## src/rtl/umi_arbiter_if.sv

```systemverilog
// Handshake bundle between N UMI requesters, the arbiter and the shared output channel.
// The master modport is the arbiter's view; the slave modport is the environment's view.
interface umi_arbiter_if #(
  parameter int unsigned N = 4
) ();

  logic [N-1:0] umi_in_valid;
  logic [N-1:0] umi_in_ready;
  logic [N-1:0] umi_grant;
  logic         umi_out_valid;
  logic         umi_out_ready;

  modport master (
    input  umi_in_valid,
    input  umi_out_ready,
    output umi_in_ready,
    output umi_grant,
    output umi_out_valid
  );

  modport slave (
    output umi_in_valid,
    output umi_out_ready,
    input  umi_in_ready,
    input  umi_grant,
    input  umi_out_valid
  );

endinterface

```

## src/rtl/umi_arbiter.sv

```systemverilog
// N-way UMI arbiter: fixed-priority or round-robin, per-requester mask, grant lock while stalled.
// Optional starvation override enabled by defining UMI_ARB_STARVE_EN.
module umi_arbiter #(
  parameter int unsigned N  = 4,
  parameter int unsigned CW = 8
) (
  input  logic          clk,
  input  logic          nreset,
  input  logic          arb_mode,
  input  logic [N-1:0]  arb_mask,
`ifdef UMI_ARB_STARVE_EN
  input  logic          arb_starve_en,
`endif
  umi_arbiter_if.master umi
);

  if (N < 2 || N > 16 || CW < 1) begin : g_param_check
    $error("umi_arbiter: unsupported N or CW");
  end

  typedef enum logic [0:0] {StIdle, StLock} state_e;

  state_e       state_q, state_d;
  logic [N-1:0] lock_q, lock_d;
  logic [N-1:0] ptr_q, ptr_d;

  logic [N-1:0] req;
  logic [N-1:0] hi_mask;
  logic [N-1:0] req_hi;
  logic [N-1:0] arb_gnt;
  logic [N-1:0] gnt;
  logic [N-1:0] xfer_vec;
  logic         xfer;

  // Isolates the lowest set bit (two's-complement trick).
  function automatic logic [N-1:0] lowest(input logic [N-1:0] x);
    return x & (~x + N'(1));
  endfunction

`ifdef UMI_ARB_STARVE_EN
  logic [CW-1:0] cnt_q [N];
  logic [CW-1:0] cnt_d [N];
  logic [N-1:0]  starved;
`endif

  // Arbitration and grant selection.
  always_comb begin
    req     = umi.umi_in_valid & ~arb_mask;
    // Bits at or above the pointer position get first pick in round-robin.
    hi_mask = ~(ptr_q - N'(1));
    req_hi  = req & hi_mask;
    if (arb_mode) begin
      arb_gnt = (|req_hi) ? lowest(req_hi) : lowest(req);
    end else begin
      arb_gnt = lowest(req);
    end
`ifdef UMI_ARB_STARVE_EN
    for (int unsigned i = 0; i < N; i++) begin
      starved[i] = req[i] & (cnt_q[i] == {CW{1'b1}});
    end
    if (arb_starve_en && (|starved)) begin
      arb_gnt = lowest(starved);
    end
`endif
    if (state_q == StLock) begin
      gnt = lock_q & umi.umi_in_valid;
    end else begin
      gnt = arb_gnt;
    end
    if (!nreset) begin
      gnt = '0;
    end
    xfer_vec = gnt & {N{umi.umi_out_ready}};
    xfer     = |xfer_vec;
  end

  assign umi.umi_grant     = gnt;
  assign umi.umi_out_valid = |gnt;
  assign umi.umi_in_ready  = xfer_vec;

  // Next-state logic.
  always_comb begin
    state_d = state_q;
    lock_d  = lock_q;
    ptr_d   = ptr_q;
    if (xfer) begin
      ptr_d = {gnt[N-2:0], gnt[N-1]};
    end
    case (state_q)
      StIdle: begin
        if ((|gnt) && !umi.umi_out_ready) begin
          state_d = StLock;
          lock_d  = gnt;
        end
      end
      StLock: begin
        // Leave on transfer, or when the locked requester withdraws valid.
        if (xfer || !(|gnt)) begin
          state_d = StIdle;
          lock_d  = '0;
        end
      end
      default: begin
        state_d = StIdle;
        lock_d  = '0;
      end
    endcase
  end

`ifdef UMI_ARB_STARVE_EN
  always_comb begin
    for (int unsigned i = 0; i < N; i++) begin
      cnt_d[i] = cnt_q[i];
      if (!req[i] || xfer_vec[i]) begin
        cnt_d[i] = '0;
      end else if (cnt_q[i] != {CW{1'b1}}) begin
        cnt_d[i] = cnt_q[i] + CW'(1);
      end
    end
  end
`endif

  always_ff @(posedge clk) begin
    if (!nreset) begin
      state_q <= StIdle;
      lock_q  <= '0;
      ptr_q   <= N'(1);
    end else begin
      state_q <= state_d;
      lock_q  <= lock_d;
      ptr_q   <= ptr_d;
    end
  end

`ifdef UMI_ARB_STARVE_EN
  always_ff @(posedge clk) begin
    for (int unsigned i = 0; i < N; i++) begin
      if (!nreset) begin
        cnt_q[i] <= '0;
      end else begin
        cnt_q[i] <= cnt_d[i];
      end
    end
  end
`endif

endmodule

```

## src/flat_wrapper.sv

```systemverilog
// flat-port wrapper written by rule: the top's interface ports become plain ports
module umi_arbiter_flat 
#(
  parameter int unsigned N  = 4,
  parameter int unsigned CW = 8
)
  (clk, nreset, arb_mode, arb_mask, umi_umi_in_valid, umi_umi_out_ready, umi_umi_in_ready, umi_umi_grant, umi_umi_out_valid);
  umi_arbiter_if #(.N(N)) umi_i ();
  input  logic clk;
  input  logic nreset;
  input  logic arb_mode;
  input  logic [N-1:0] arb_mask;
  input wire logic [$bits(umi_i.umi_in_valid)-1:0] umi_umi_in_valid;
  input wire logic [$bits(umi_i.umi_out_ready)-1:0] umi_umi_out_ready;
  output wire logic [$bits(umi_i.umi_in_ready)-1:0] umi_umi_in_ready;
  output wire logic [$bits(umi_i.umi_grant)-1:0] umi_umi_grant;
  output wire logic [$bits(umi_i.umi_out_valid)-1:0] umi_umi_out_valid;
  assign umi_i.umi_in_valid = umi_umi_in_valid;
  assign umi_i.umi_out_ready = umi_umi_out_ready;
  assign umi_umi_in_ready = umi_i.umi_in_ready;
  assign umi_umi_grant = umi_i.umi_grant;
  assign umi_umi_out_valid = umi_i.umi_out_valid;
  umi_arbiter #(.N(N), .CW(CW)) u_core (.clk(clk), .nreset(nreset), .arb_mode(arb_mode), .arb_mask(arb_mask), .umi(umi_i));
endmodule
```

## config.mk

```make
export PLATFORM = asap7
export DESIGN_NAME = umi_arbiter_flat
export DESIGN_NICKNAME = d
export VERILOG_FILES = /design/src/rtl/umi_arbiter_if.sv /design/src/rtl/umi_arbiter.sv /design/src/flat_wrapper.sv
export SDC_FILE = /design/constraint.sdc
export NUM_CORES = 1
export LEC_CHECK = 0
export ABC_AREA = 1
export BUFFER_PORTS_ARGS = -buffer_cell BUFx3_ASAP7_75t_R
export CAP_MARGIN = 20
export CORE_ASPECT_RATIO = 0.9
export CORE_MARGIN = 1.5
export CORE_UTILIZATION = 35
export CORNER = WC
export DETAILED_ROUTE_END_ITERATION = 7
export SYNTH_ARGS = -nofsm -noshare
export SYNTH_HDL_FRONTEND = slang
export SYNTH_SLANG_ARGS = --single-unit
```

## constraint.sdc

```tcl
# times in ps, capacitances in fF
create_clock -name clk -period 1170 [get_ports clk]
set_clock_uncertainty 15 [all_clocks]
set_input_delay 117 -clock clk [delete_from_list [all_inputs] [get_ports clk]]
set_output_delay 117 -clock clk [all_outputs]
set_load 2 [all_outputs]
```

==> impl_metrics.csv, run 1 <==
group,metric,value,unit
power_and_ir_drop,seqPwrFrac,36.8,%
global_routing,grt_pass1_wl,489,um
die,core_area,40.4,um^2
global_routing,grt_use_total,4.12,%
logic_synthesis,yosysTopAreaCellShare,17.7,%
logic_synthesis,syn_area,14.8,um^2
clocking,cts_tree,"built",
layout,final_cell_area,17.5,um^2
power_and_ir_drop,switchingPower,0.00967,mW
placed_design,portBuffers,20,
sta,slew_headroom,37.2,%
logic_synthesis,ys_ff_latch,9,
clocking,post_cts_resized,0,
setup_path,start_kind,"flip-flop",
setup_path,arrival,578,ps
sta,rsz0062_at_grt,"no",
power_and_ir_drop,p_clk_share,21.3,%
logic_synthesis,yosys-top-cells-count,"INVx1, AOI21x1, OAI21x1",
clocking,hold_buffers,0,
setup_path,endpoint,"umi_umi_out_valid",
power_and_ir_drop,internal_power,0.0144,mW
power_and_ir_drop,swShare,39.9,%
logic_synthesis,synth_most_common_cell,"INVx1",
die,die_area,90.4,um^2
detailed_routing,viasPerCell,5.60,
detailed_routing,drc_errors,0,
layout,antenna_cells,0,
status,status,"finished clean",
layout,fill_cells,214,
logic_synthesis,syn_avg_cell_area,0.109,um^2
global_routing,grt_pass1_vias,1078,
setup_path,worstPathRequired,1038,ps
sta,slew_viol_final,0,
sta,setup_viol,0,
clocking,htree_levels,1,
clocking,clock_path_buffers,2,
detailed_routing,ant_nets,0,
detailed_routing,dr_wl_m4,25,um
setup_path,r2r-end,"u_core.lock_q[3]",
layout,finalNetCount,168,
die,die_h,9.17,um
setup_path,critPathKind,"reg -> out",
detailed_routing,vias,1115,
setup_path,crit_path_end_kind,"primary output",
global_routing,top_usage_layer,"M2",
clocking,path_clk_slew,29,ps
layout,syn2layout_area_growth,18.2,%
logic_synthesis,synth_ff_type,"DFFHQNx1",
sta,finalHoldViolations,0,
clocking,cts_root_buf,"BUFx2",
logic_synthesis,ys_warn_count,1,
power_and_ir_drop,share_comb_of_total_power,41.9,%
clocking,post-cts-setup-buffers,0,
sta,worst_pin_slew,201,ps
global_routing,grt_max_degree,12,
layout,drive_gt1_share,21.9,%
placed_design,gp_congestion,0.482,
sta,clock.fmax,1410,MHz
detailed_routing,m2Wirelength,122,um
clocking,clock-sinks,9,
setup_path,rr_worst_depth,12,
setup_path,worstPathMaxFanout,11,
min_path,min_path_type,"in -> reg",
clocking,clock_latency,57,ps
logic_synthesis,seq_area_frac_synth,17.7,%
detailed_routing,drtIter0Drc,11,
logic_synthesis,synth_top_cell_by_area,"DFFHQNx1",
logic_synthesis,syn_nets,148,
placed_design,placed_area,17.2,um^2
setup_path,rrSetupSlack,557,ps
sta,tns,0,ps
logic_synthesis,syn_inst,136,
setup_path,r2r-start,"u_core.ptr_q[0]",
placed_design,dp_hpwl,251,um
job,max_cap_violations,0,
die,die_w,9.86,um
die,rows,22,
global_routing,overflow,0,
global_routing,use_m3,7.20,%
setup_path,setup.worst_path.start,"u_core.ptr_q[0]",
detailed_routing,wl_per_cell,1.42,um
logic_synthesis,synthDistinctLibCells,24,
sta,period_share,60.7,%
global_routing,grt.m2_usage,9.62,%
die,io_pins,21,
power_and_ir_drop,peakVddDrop,0.317,mV
logic_synthesis,synthTopCellsByArea,"DFFHQNx1, AOI21x1, OAI21x1",
die,initial_core_util,36.7,%
logic_synthesis,synth-async-reset-ratio,0,%
global_routing,m4_usage,1.69,%
detailed_routing,dr.pass1.iters,2,
power_and_ir_drop,power_density,1390,nW/um^2
detailed_routing,wl_m3,124,um
power_and_ir_drop,p_leak,207,nW
clocking,cts_buffers,3,
sta,period_minus_slack,710,ps
detailed_routing,wl,283,um
sequential cells by signal (all words and copies together) (netlist names):
register and count:
u_core.lock_q 4, u_core.ptr_q 4, u_core.state_q 1
power by group through the flow:
stage,sequential (mW),clock [mW],combinational (mW)
floorplan,0.00847,0,0.00928
global placement,0.00917,0,0.0102
detailed placement,0.00919,0,0.0102
CTS,0.00894,0.00521,0.0102
global route,0.00897,0.00555,0.0107
finish,0.00893,0.00516,0.0102
area by class of cell:
cell class	count	area, um^2	area share, %
Tap cell	44	1.28	7.33
Clock buffer	4	0.292	1.67
Inverter	29	1.30	7.41
Timing Repair Buffer	20	1.75	9.99
Multi-Input combinational cell	93	10.3	58.6
Sequential cell	9	2.62	15.0
stage by stage:
step / util [%] / instances / setup slack, ps / power [mW] / hold slack, ps
finish: 43.3 / 199 / 460 / 0.0243 / 79.5
global route: 43.3 / 199 / 430 / 0.0252 / 79.9
global placement: 42.6 / 195 / 536 / 0.0193 / 82.5
detailed placement: 42.6 / 195 / 525 / 0.0194 / 82.4
floorplan: - / 136 / 623 / 0.0177 / 79.1
CTS: 43.3 / 199 / 457 / 0.0244 / 79.6
logic make-up after synthesis:
| kind of cell | synth area share [%] |
|---|---|
| compound gates | 30.9 |
| xor+xnor | 2.26 |
| buf+inv | 13.0 |
| flops | 17.7 |
| simple gates | 36.1 |
worst min-delay path by stage:
stage	start	to	slack (ps)	depth (start not counted)
after floorplan	u_core.lock_q[0]	u_core.lock_q[0]	79	3
after global placement	u_core.lock_q[0]	u_core.lock_q[0]	83	3
after detailed placement	u_core.lock_q[0]	u_core.lock_q[0]	82	3
after CTS	umi_umi_out_ready	u_core.state_q	80	2
after global routing	umi_umi_out_ready	u_core.state_q	80	2
final	umi_umi_out_ready	u_core.state_q	79	2
layer usage:
layer  part of all wire, %  up-vias
M2                      43      581
M4                     8.8       11
M3                      44       50
M7                       0        -
M1                       -      473
M5                     3.5        0
M6                       0        0
critical path: stages, from the launching register on:
cell	delay [ps]
DFFHQNx1	163
XNOR2x2	87
OAI21x1	25
NOR2x1	22
OAI21x1	35
OAI21x1	27
AOI21x1	49
AOI21x1	30
NOR2x1	27
INVx1	21
BUFx3	33
cell usage in the layout (no fill, tap or decap):
| master | n |
|---|---|
| AND4x1 | 2 |
| NOR2x1 | 14 |
| NAND3x1 | 7 |
| XOR2x1 | 1 |
| OAI21x1 | 18 |
| DFFHQNx1 | 9 |
| AOI21x1 | 20 |
| NOR2x2 | 1 |
| NAND2x1 | 10 |
| AND2x2 | 3 |
| NAND2x2 | 2 |
| XNOR2x2 | 1 |
| AND3x1 | 9 |
| INVx1 | 27 |
| OAI22x1 | 1 |
| INVx2 | 2 |
| NOR3x1 | 1 |
| OR4x1 | 1 |
| OR3x1 | 1 |
| OR2x2 | 1 |
| BUFx2 | 4 |
| BUFx3 | 20 |
Power figures use the tool's default switching activity.
==> run 2: changes to the inputs <==
Clock period 1170 ps to 644 ps, I/O delays scaled along.
==> impl_metrics.csv, run 2 (synthesis results as in run 1) <==
group,metric,value,unit
detailed_routing,top_layer,"M5",
setup_path,cpMostUsedCell,"OAI21x1",
setup_path,critPathKind,"reg -> out",
clocking,cts_root_buf,"BUFx2",
global_routing,grt_pass1_vias,1129,
setup_path,r2r-start,"u_core.ptr_q[0]",
clocking,cts_tree,"built",
detailed_routing,wl_per_cell,1.43,um
sta,period_share,94.8,%
detailed_routing,ant_nets,0,
layout,final_common_cell,"INVx1",
clocking,clock-sinks,9,
setup_path,slowest_delay,131,ps
sta,period_minus_slack,611,ps
setup_path,critical_path.top_delay_family,"compound AO/OA/AOI/OAI gates",
global_routing,grt_use_total,4.03,%
setup_path,critPathSlowestCell,"DFFHQNx1",
die,initial_core_util,36.7,%
layout,final_cell_area,17.7,um^2
setup_path,worstPathMaxFanout,7,
global_routing,grt_pass1_wl,479,um
clocking,cts_buffers,3,
sta,finalHoldViolations,0,
detailed_routing,vias,1152,
die,die_h,9.17,um
setup_path,crit_path_end_kind,"primary output",
power_and_ir_drop,power_density,2500,nW/um^2
placed_design,portBuffers,20,
placed_design,gp_congestion,0.499,
power_and_ir_drop,p_leak,211,nW
die,io_pins,21,
clocking,clock_path_buffers,2,
global_routing,grt_max_degree,11,
die,die_area,90.4,um^2
layout,drive_gt1_share,23.6,%
setup_path,critPathBufInv,2,
detailed_routing,viasPerCell,5.73,
die,core_area,40.4,um^2
layout,antenna_cells,0,
setup_path,crit_chain,"XNOR2x2 -> OAI21x1 -> NOR2x1 -> OAI21x1 -> OAI21x1 -> AOI21x1 -> AOI21x1 -> NOR2x1 -> INVx1 -> BUFx3",
setup_path,worstPathRequired,565,ps
clocking,clock_latency,56,ps
placed_design,placed_area,17.4,um^2
status,status,"finished clean",
die,rows,22,
detailed_routing,m2Wirelength,118,um
job,max_cap_violations,0,
clocking,htree_levels,1,
min_path,min_path_type,"in -> reg",
power_and_ir_drop,peakVddDrop,0.617,mV
global_routing,overflow,0,
detailed_routing,dr.pass1.iters,2,
setup_path,setup.worst_path.start,"u_core.ptr_q[1]",
setup_path,arrival,531,ps
placed_design,dp_hpwl,253,um
setup_path,r2r-end,"u_core.lock_q[3]",
clocking,hold_buffers,0,
sta,tns,0,ps
detailed_routing,wl,288,um
clocking,post_cts_resized,0,
sta,rsz0062_at_grt,"no",
layout,finalNetCount,170,
setup_path,rrSetupSlack,78,ps
sta,worst_pin_slew,129,ps
setup_path,crit_cells,10,
sta,slew_viol_final,0,
clocking,path_clk_slew,28,ps
detailed_routing,dr_wl_m4,27,um
sta,clock.fmax,1640,MHz
layout,reg_top3,"u_core.lock_q (4), u_core.ptr_q (4), u_core.state_q (1)",
die,die_w,9.86,um
sta,slew_headroom,59.5,%
layout,layout_common_cells,"INVx1, AOI21x1, BUFx3, OAI21x1, NOR2x1",
setup_path,start_kind,"flip-flop",
layout,syn2layout_area_growth,19.3,%
clocking,post-cts-setup-buffers,0,
setup_path,endpoint,"umi_umi_out_valid",
sta,setup_viol,0,
setup_path,rr_worst_depth,12,
detailed_routing,drtIter0Drc,5,
detailed_routing,drc_errors,0,
detailed_routing,wl_m3,129,um
run 2: cell types whose count changed in the layout (fill, tap and decap cells not counted), sizes merged:
cell  before  now
BUF       24   26
run 2: report_power, final:
| part | total [mW] | leakage [nW] | switching (mW) | internal [mW] |
|---|---|---|---|---|
| sequential | 0.0156 | 25.0 | 0.00123 | 0.0144 |
| clock | 0.00933 | 3.77 | 0.00445 | 0.00488 |
| combinational | 0.0192 | 182 | 0.0119 | 0.00708 |
run 2: layout make-up:
| class | count | area [um^2] |
|---|---|---|
| Multi-Input combinational cell | 93 | 10.3 |
| Inverter | 29 | 1.30 |
| Sequential cell | 9 | 2.64 |
| Fill cell | 225 | 22.7 |
| Tap cell | 44 | 1.28 |
| Timing Repair Buffer | 22 | 1.90 |
| Clock buffer | 4 | 0.292 |
run 2: metal layers:
layer,track usage (%),up-vias
M6,0,0
M7,0,-
M5,1.73,0
M1,-,477
M4,2.41,15
M2,8.31,612
M3,7.33,48
run 2: worst register-to-register path: stages, from the launching register on:
cell and delay [ps]:
DFFHQNx2 130, NAND2x2 45, NOR2x1 25, OAI21x1 28
NAND2x1 25, AOI21x1 37, AOI21x1 26, OAI21x1 28
AOI21x1 23, AOI21x1 50, NAND2x2 45, OR2x2 48
AOI21x1 17
run 2: through the flow:
stage,utilization (%),setup slack [ps],instances,total power [mW],hold slack [ps]
detailed placement,43.0,72.5,197,0.0353,85.1
global placement,43.0,73.1,197,0.0353,85.7
global route,43.7,12.9,201,0.0458,25.2
CTS,43.7,8.61,201,0.0444,26.4
floorplan,-,112,136,0.0321,79.1
finish,43.7,33.3,201,0.0441,26.5
run 2: worst min path at each step:
stage                           start          endpoint  depth (start not counted)
global route        umi_umi_out_ready    u_core.state_q                          2
global placement     u_core.lock_q[0]  u_core.lock_q[0]                          3
CTS                 umi_umi_out_ready    u_core.state_q                          2
floorplan            u_core.lock_q[0]  u_core.lock_q[0]                          3
detailed placement   u_core.lock_q[0]  u_core.lock_q[0]                          3
finish              umi_umi_out_ready    u_core.state_q                          2
==> run 3: changes to the inputs <==
Settings changed: CORE_UTILIZATION 35 to 50, PLACE_DENSITY set to 0.77, TNS_END_PERCENT set to 30.
==> impl_metrics.csv, run 3 (synthesis results as in run 1) <==
group,metric,value,unit
setup_path,rrSetupSlack,76,ps
layout,layout_common_cells,"INVx1, AOI21x1, BUFx3, OAI21x1, NOR2x1",
sta,worst_pin_slew,115,ps
detailed_routing,viasPerCell,5.99,
setup_path,arrival,536,ps
power_and_ir_drop,peakVddDrop,1.02,mV
setup_path,start_kind,"flip-flop",
detailed_routing,ant_nets,0,
placed_design,dp_hpwl,255,um
sta,tns,0,ps
sta,period_share,95.5,%
clocking,post_cts_resized,0,
layout,final_cell_area,17.5,um^2
global_routing,grt_use_total,5.36,%
layout,antenna_cells,0,
sta,whs,25.6,ps
sta,setup_viol,0,
setup_path,worstPathMaxFanout,6,
setup_path,critPathSlowestCell,"DFFHQNx2",
setup_path,crit_chain,"BUFx2 -> NAND3x1 -> AOI21x1 -> NOR2x1 -> OAI21x1 -> OAI21x1 -> AOI21x1 -> AOI21x1 -> NOR2x1 -> INVx1 -> BUFx3",
placed_design,pre_cts_slack,60.1,ps
job,max_cap_violations,0,
sta,slew_viol_final,0,
setup_path,critPathKind,"reg -> out",
clocking,hold_buffers,0,
layout,final_common_cell,"INVx1",
die,die_area,71.3,um^2
clocking,clock_path_buffers,2,
setup_path,cpMostUsedCell,"AOI21x1",
clocking,cts_tree,"built",
sta,rsz0062_at_grt,"no",
sta,period_minus_slack,615,ps
min_path,min_path_type,"in -> reg",
die,initial_core_util,53.2,%
global_routing,overflow,0,
clocking,cts_root_buf,"BUFx2",
clocking,cts_buffers,3,
detailed_routing,vias,1156,
placed_design,placed_area,17.1,um^2
detailed_routing,drtIter0Drc,17,
setup_path,r2r-start,"u_core.ptr_q[0]",
die,rows,18,
setup_path,slowest_delay,114,ps
clocking,post-cts-setup-buffers,0,
min_path,min_to,"u_core.state_q",
layout,reg_top3,"u_core.lock_q (4), u_core.ptr_q (4), u_core.state_q (1)",
die,die_h,8.16,um
sta,setup_slack,29.1,ps
sta,finalHoldViolations,0,
layout,finalNetCount,170,
clocking,clock-sinks,9,
min_path,hold_start,"umi_umi_out_ready",
clocking,htree_levels,1,
layout,fill_cells,155,
detailed_routing,wl_m3,131,um
setup_path,crit_path_end_kind,"primary output",
min_path,hold_depth,2,
status,status,"finished clean",
layout,drive_gt1_share,24.2,%
setup_path,rr_worst_depth,12,
detailed_routing,m2Wirelength,111,um
placed_design,portBuffers,20,
sta,slew_headroom,64.2,%
sta,clock.fmax,1630,MHz
layout,syn2layout_area_growth,17.8,%
power_and_ir_drop,p_leak,211,nW
clocking,path_clk_slew,29,ps
detailed_routing,drc_errors,0,
placed_design,gp_congestion,0.501,
detailed_routing,wl_per_cell,1.50,um
global_routing,grt_pass1_vias,1105,
layout,fin_cells,193,
setup_path,r2r-end,"u_core.lock_q[3]",
die,io_pins,21,
detailed_routing,wl,289,um
power_and_ir_drop,power_density,2550,nW/um^2
die,die_w,8.74,um
detailed_routing,dr_wl_m4,32,um
placed_design,place_inst,189,
global_routing,grt_max_degree,11,
die,core_area,27.8,um^2
setup_path,worstPathRequired,565,ps
detailed_routing,dr.pass1.iters,2,
global_routing,grt_pass1_wl,491,um
clocking,clock_latency,58,ps
==> run 3: changes by cell type in the layout (fill, tap and decap cells not counted) <==
cell / before / now
DFFHQNx1: 8 / 7
DFFHQNx2: 1 / 2
==> run 3: layout make-up <==
class                      instances  area [um^2]  share of cell area, %
timing repair buffer              22         1.90                   10.9
tap                               36         1.05                   6.02
multi-input combinational         93         10.3                   58.8
inverter                          29         1.30                   7.44
sequential                         9         2.65                   15.2
clock buffer                       4        0.292                   1.67
==> run 3: metal layers <==
metal / vias to the layer above / part of all wire, % / GRT usage, %
M1: 478 / - / -
M2: 600 / 38 / 11.1
M3: 67 / 45 / 10.2
M4: 11 / 11 / 2.33
M5: 0 / 4.8 / 2.71
M6: 0 / 0 / 0
M7: - / 0 / 0
==> run 3: critical path, delay by kind of cell, from the launching register on <==
kind	cells	cell delay, ps
AO/OA/AOI/OAI	5	169
AND/OR/NAND/NOR	3	76
buffers and inverters	3	116
flip-flops	1	114
==> run 3: power breakdown <==
group / switching [mW] / internal (mW)
registers: 0.00117 / 0.0144
logic: 0.0121 / 0.00707
clock network: 0.00461 / 0.00488
==> run 3: worst max-delay path by stage <==
stage / from / end / slack [ps] / depth (start not counted)
floorplan: u_core.ptr_q[0] / u_core.ptr_q[1] / 112 / 14
global placement: u_core.ptr_q[0] / u_core.lock_q[3] / 69 / 12
detailed placement: u_core.ptr_q[0] / u_core.lock_q[3] / 60 / 12
CTS: u_core.ptr_q[0] / umi_umi_out_valid / 11 / 11
global route: u_core.ptr_q[0] / umi_umi_out_valid / 1 / 11
finish: u_core.ptr_q[0] / umi_umi_out_valid / 29 / 11
==> run 3: stage by stage <==
stage,utilization [%],total power [mW]
floorplan,-,0.0321
global placement,61.6,0.0351
detailed placement,61.6,0.0353
CTS,62.6,0.0445
global route,62.7,0.0461
finish,62.7,0.0445
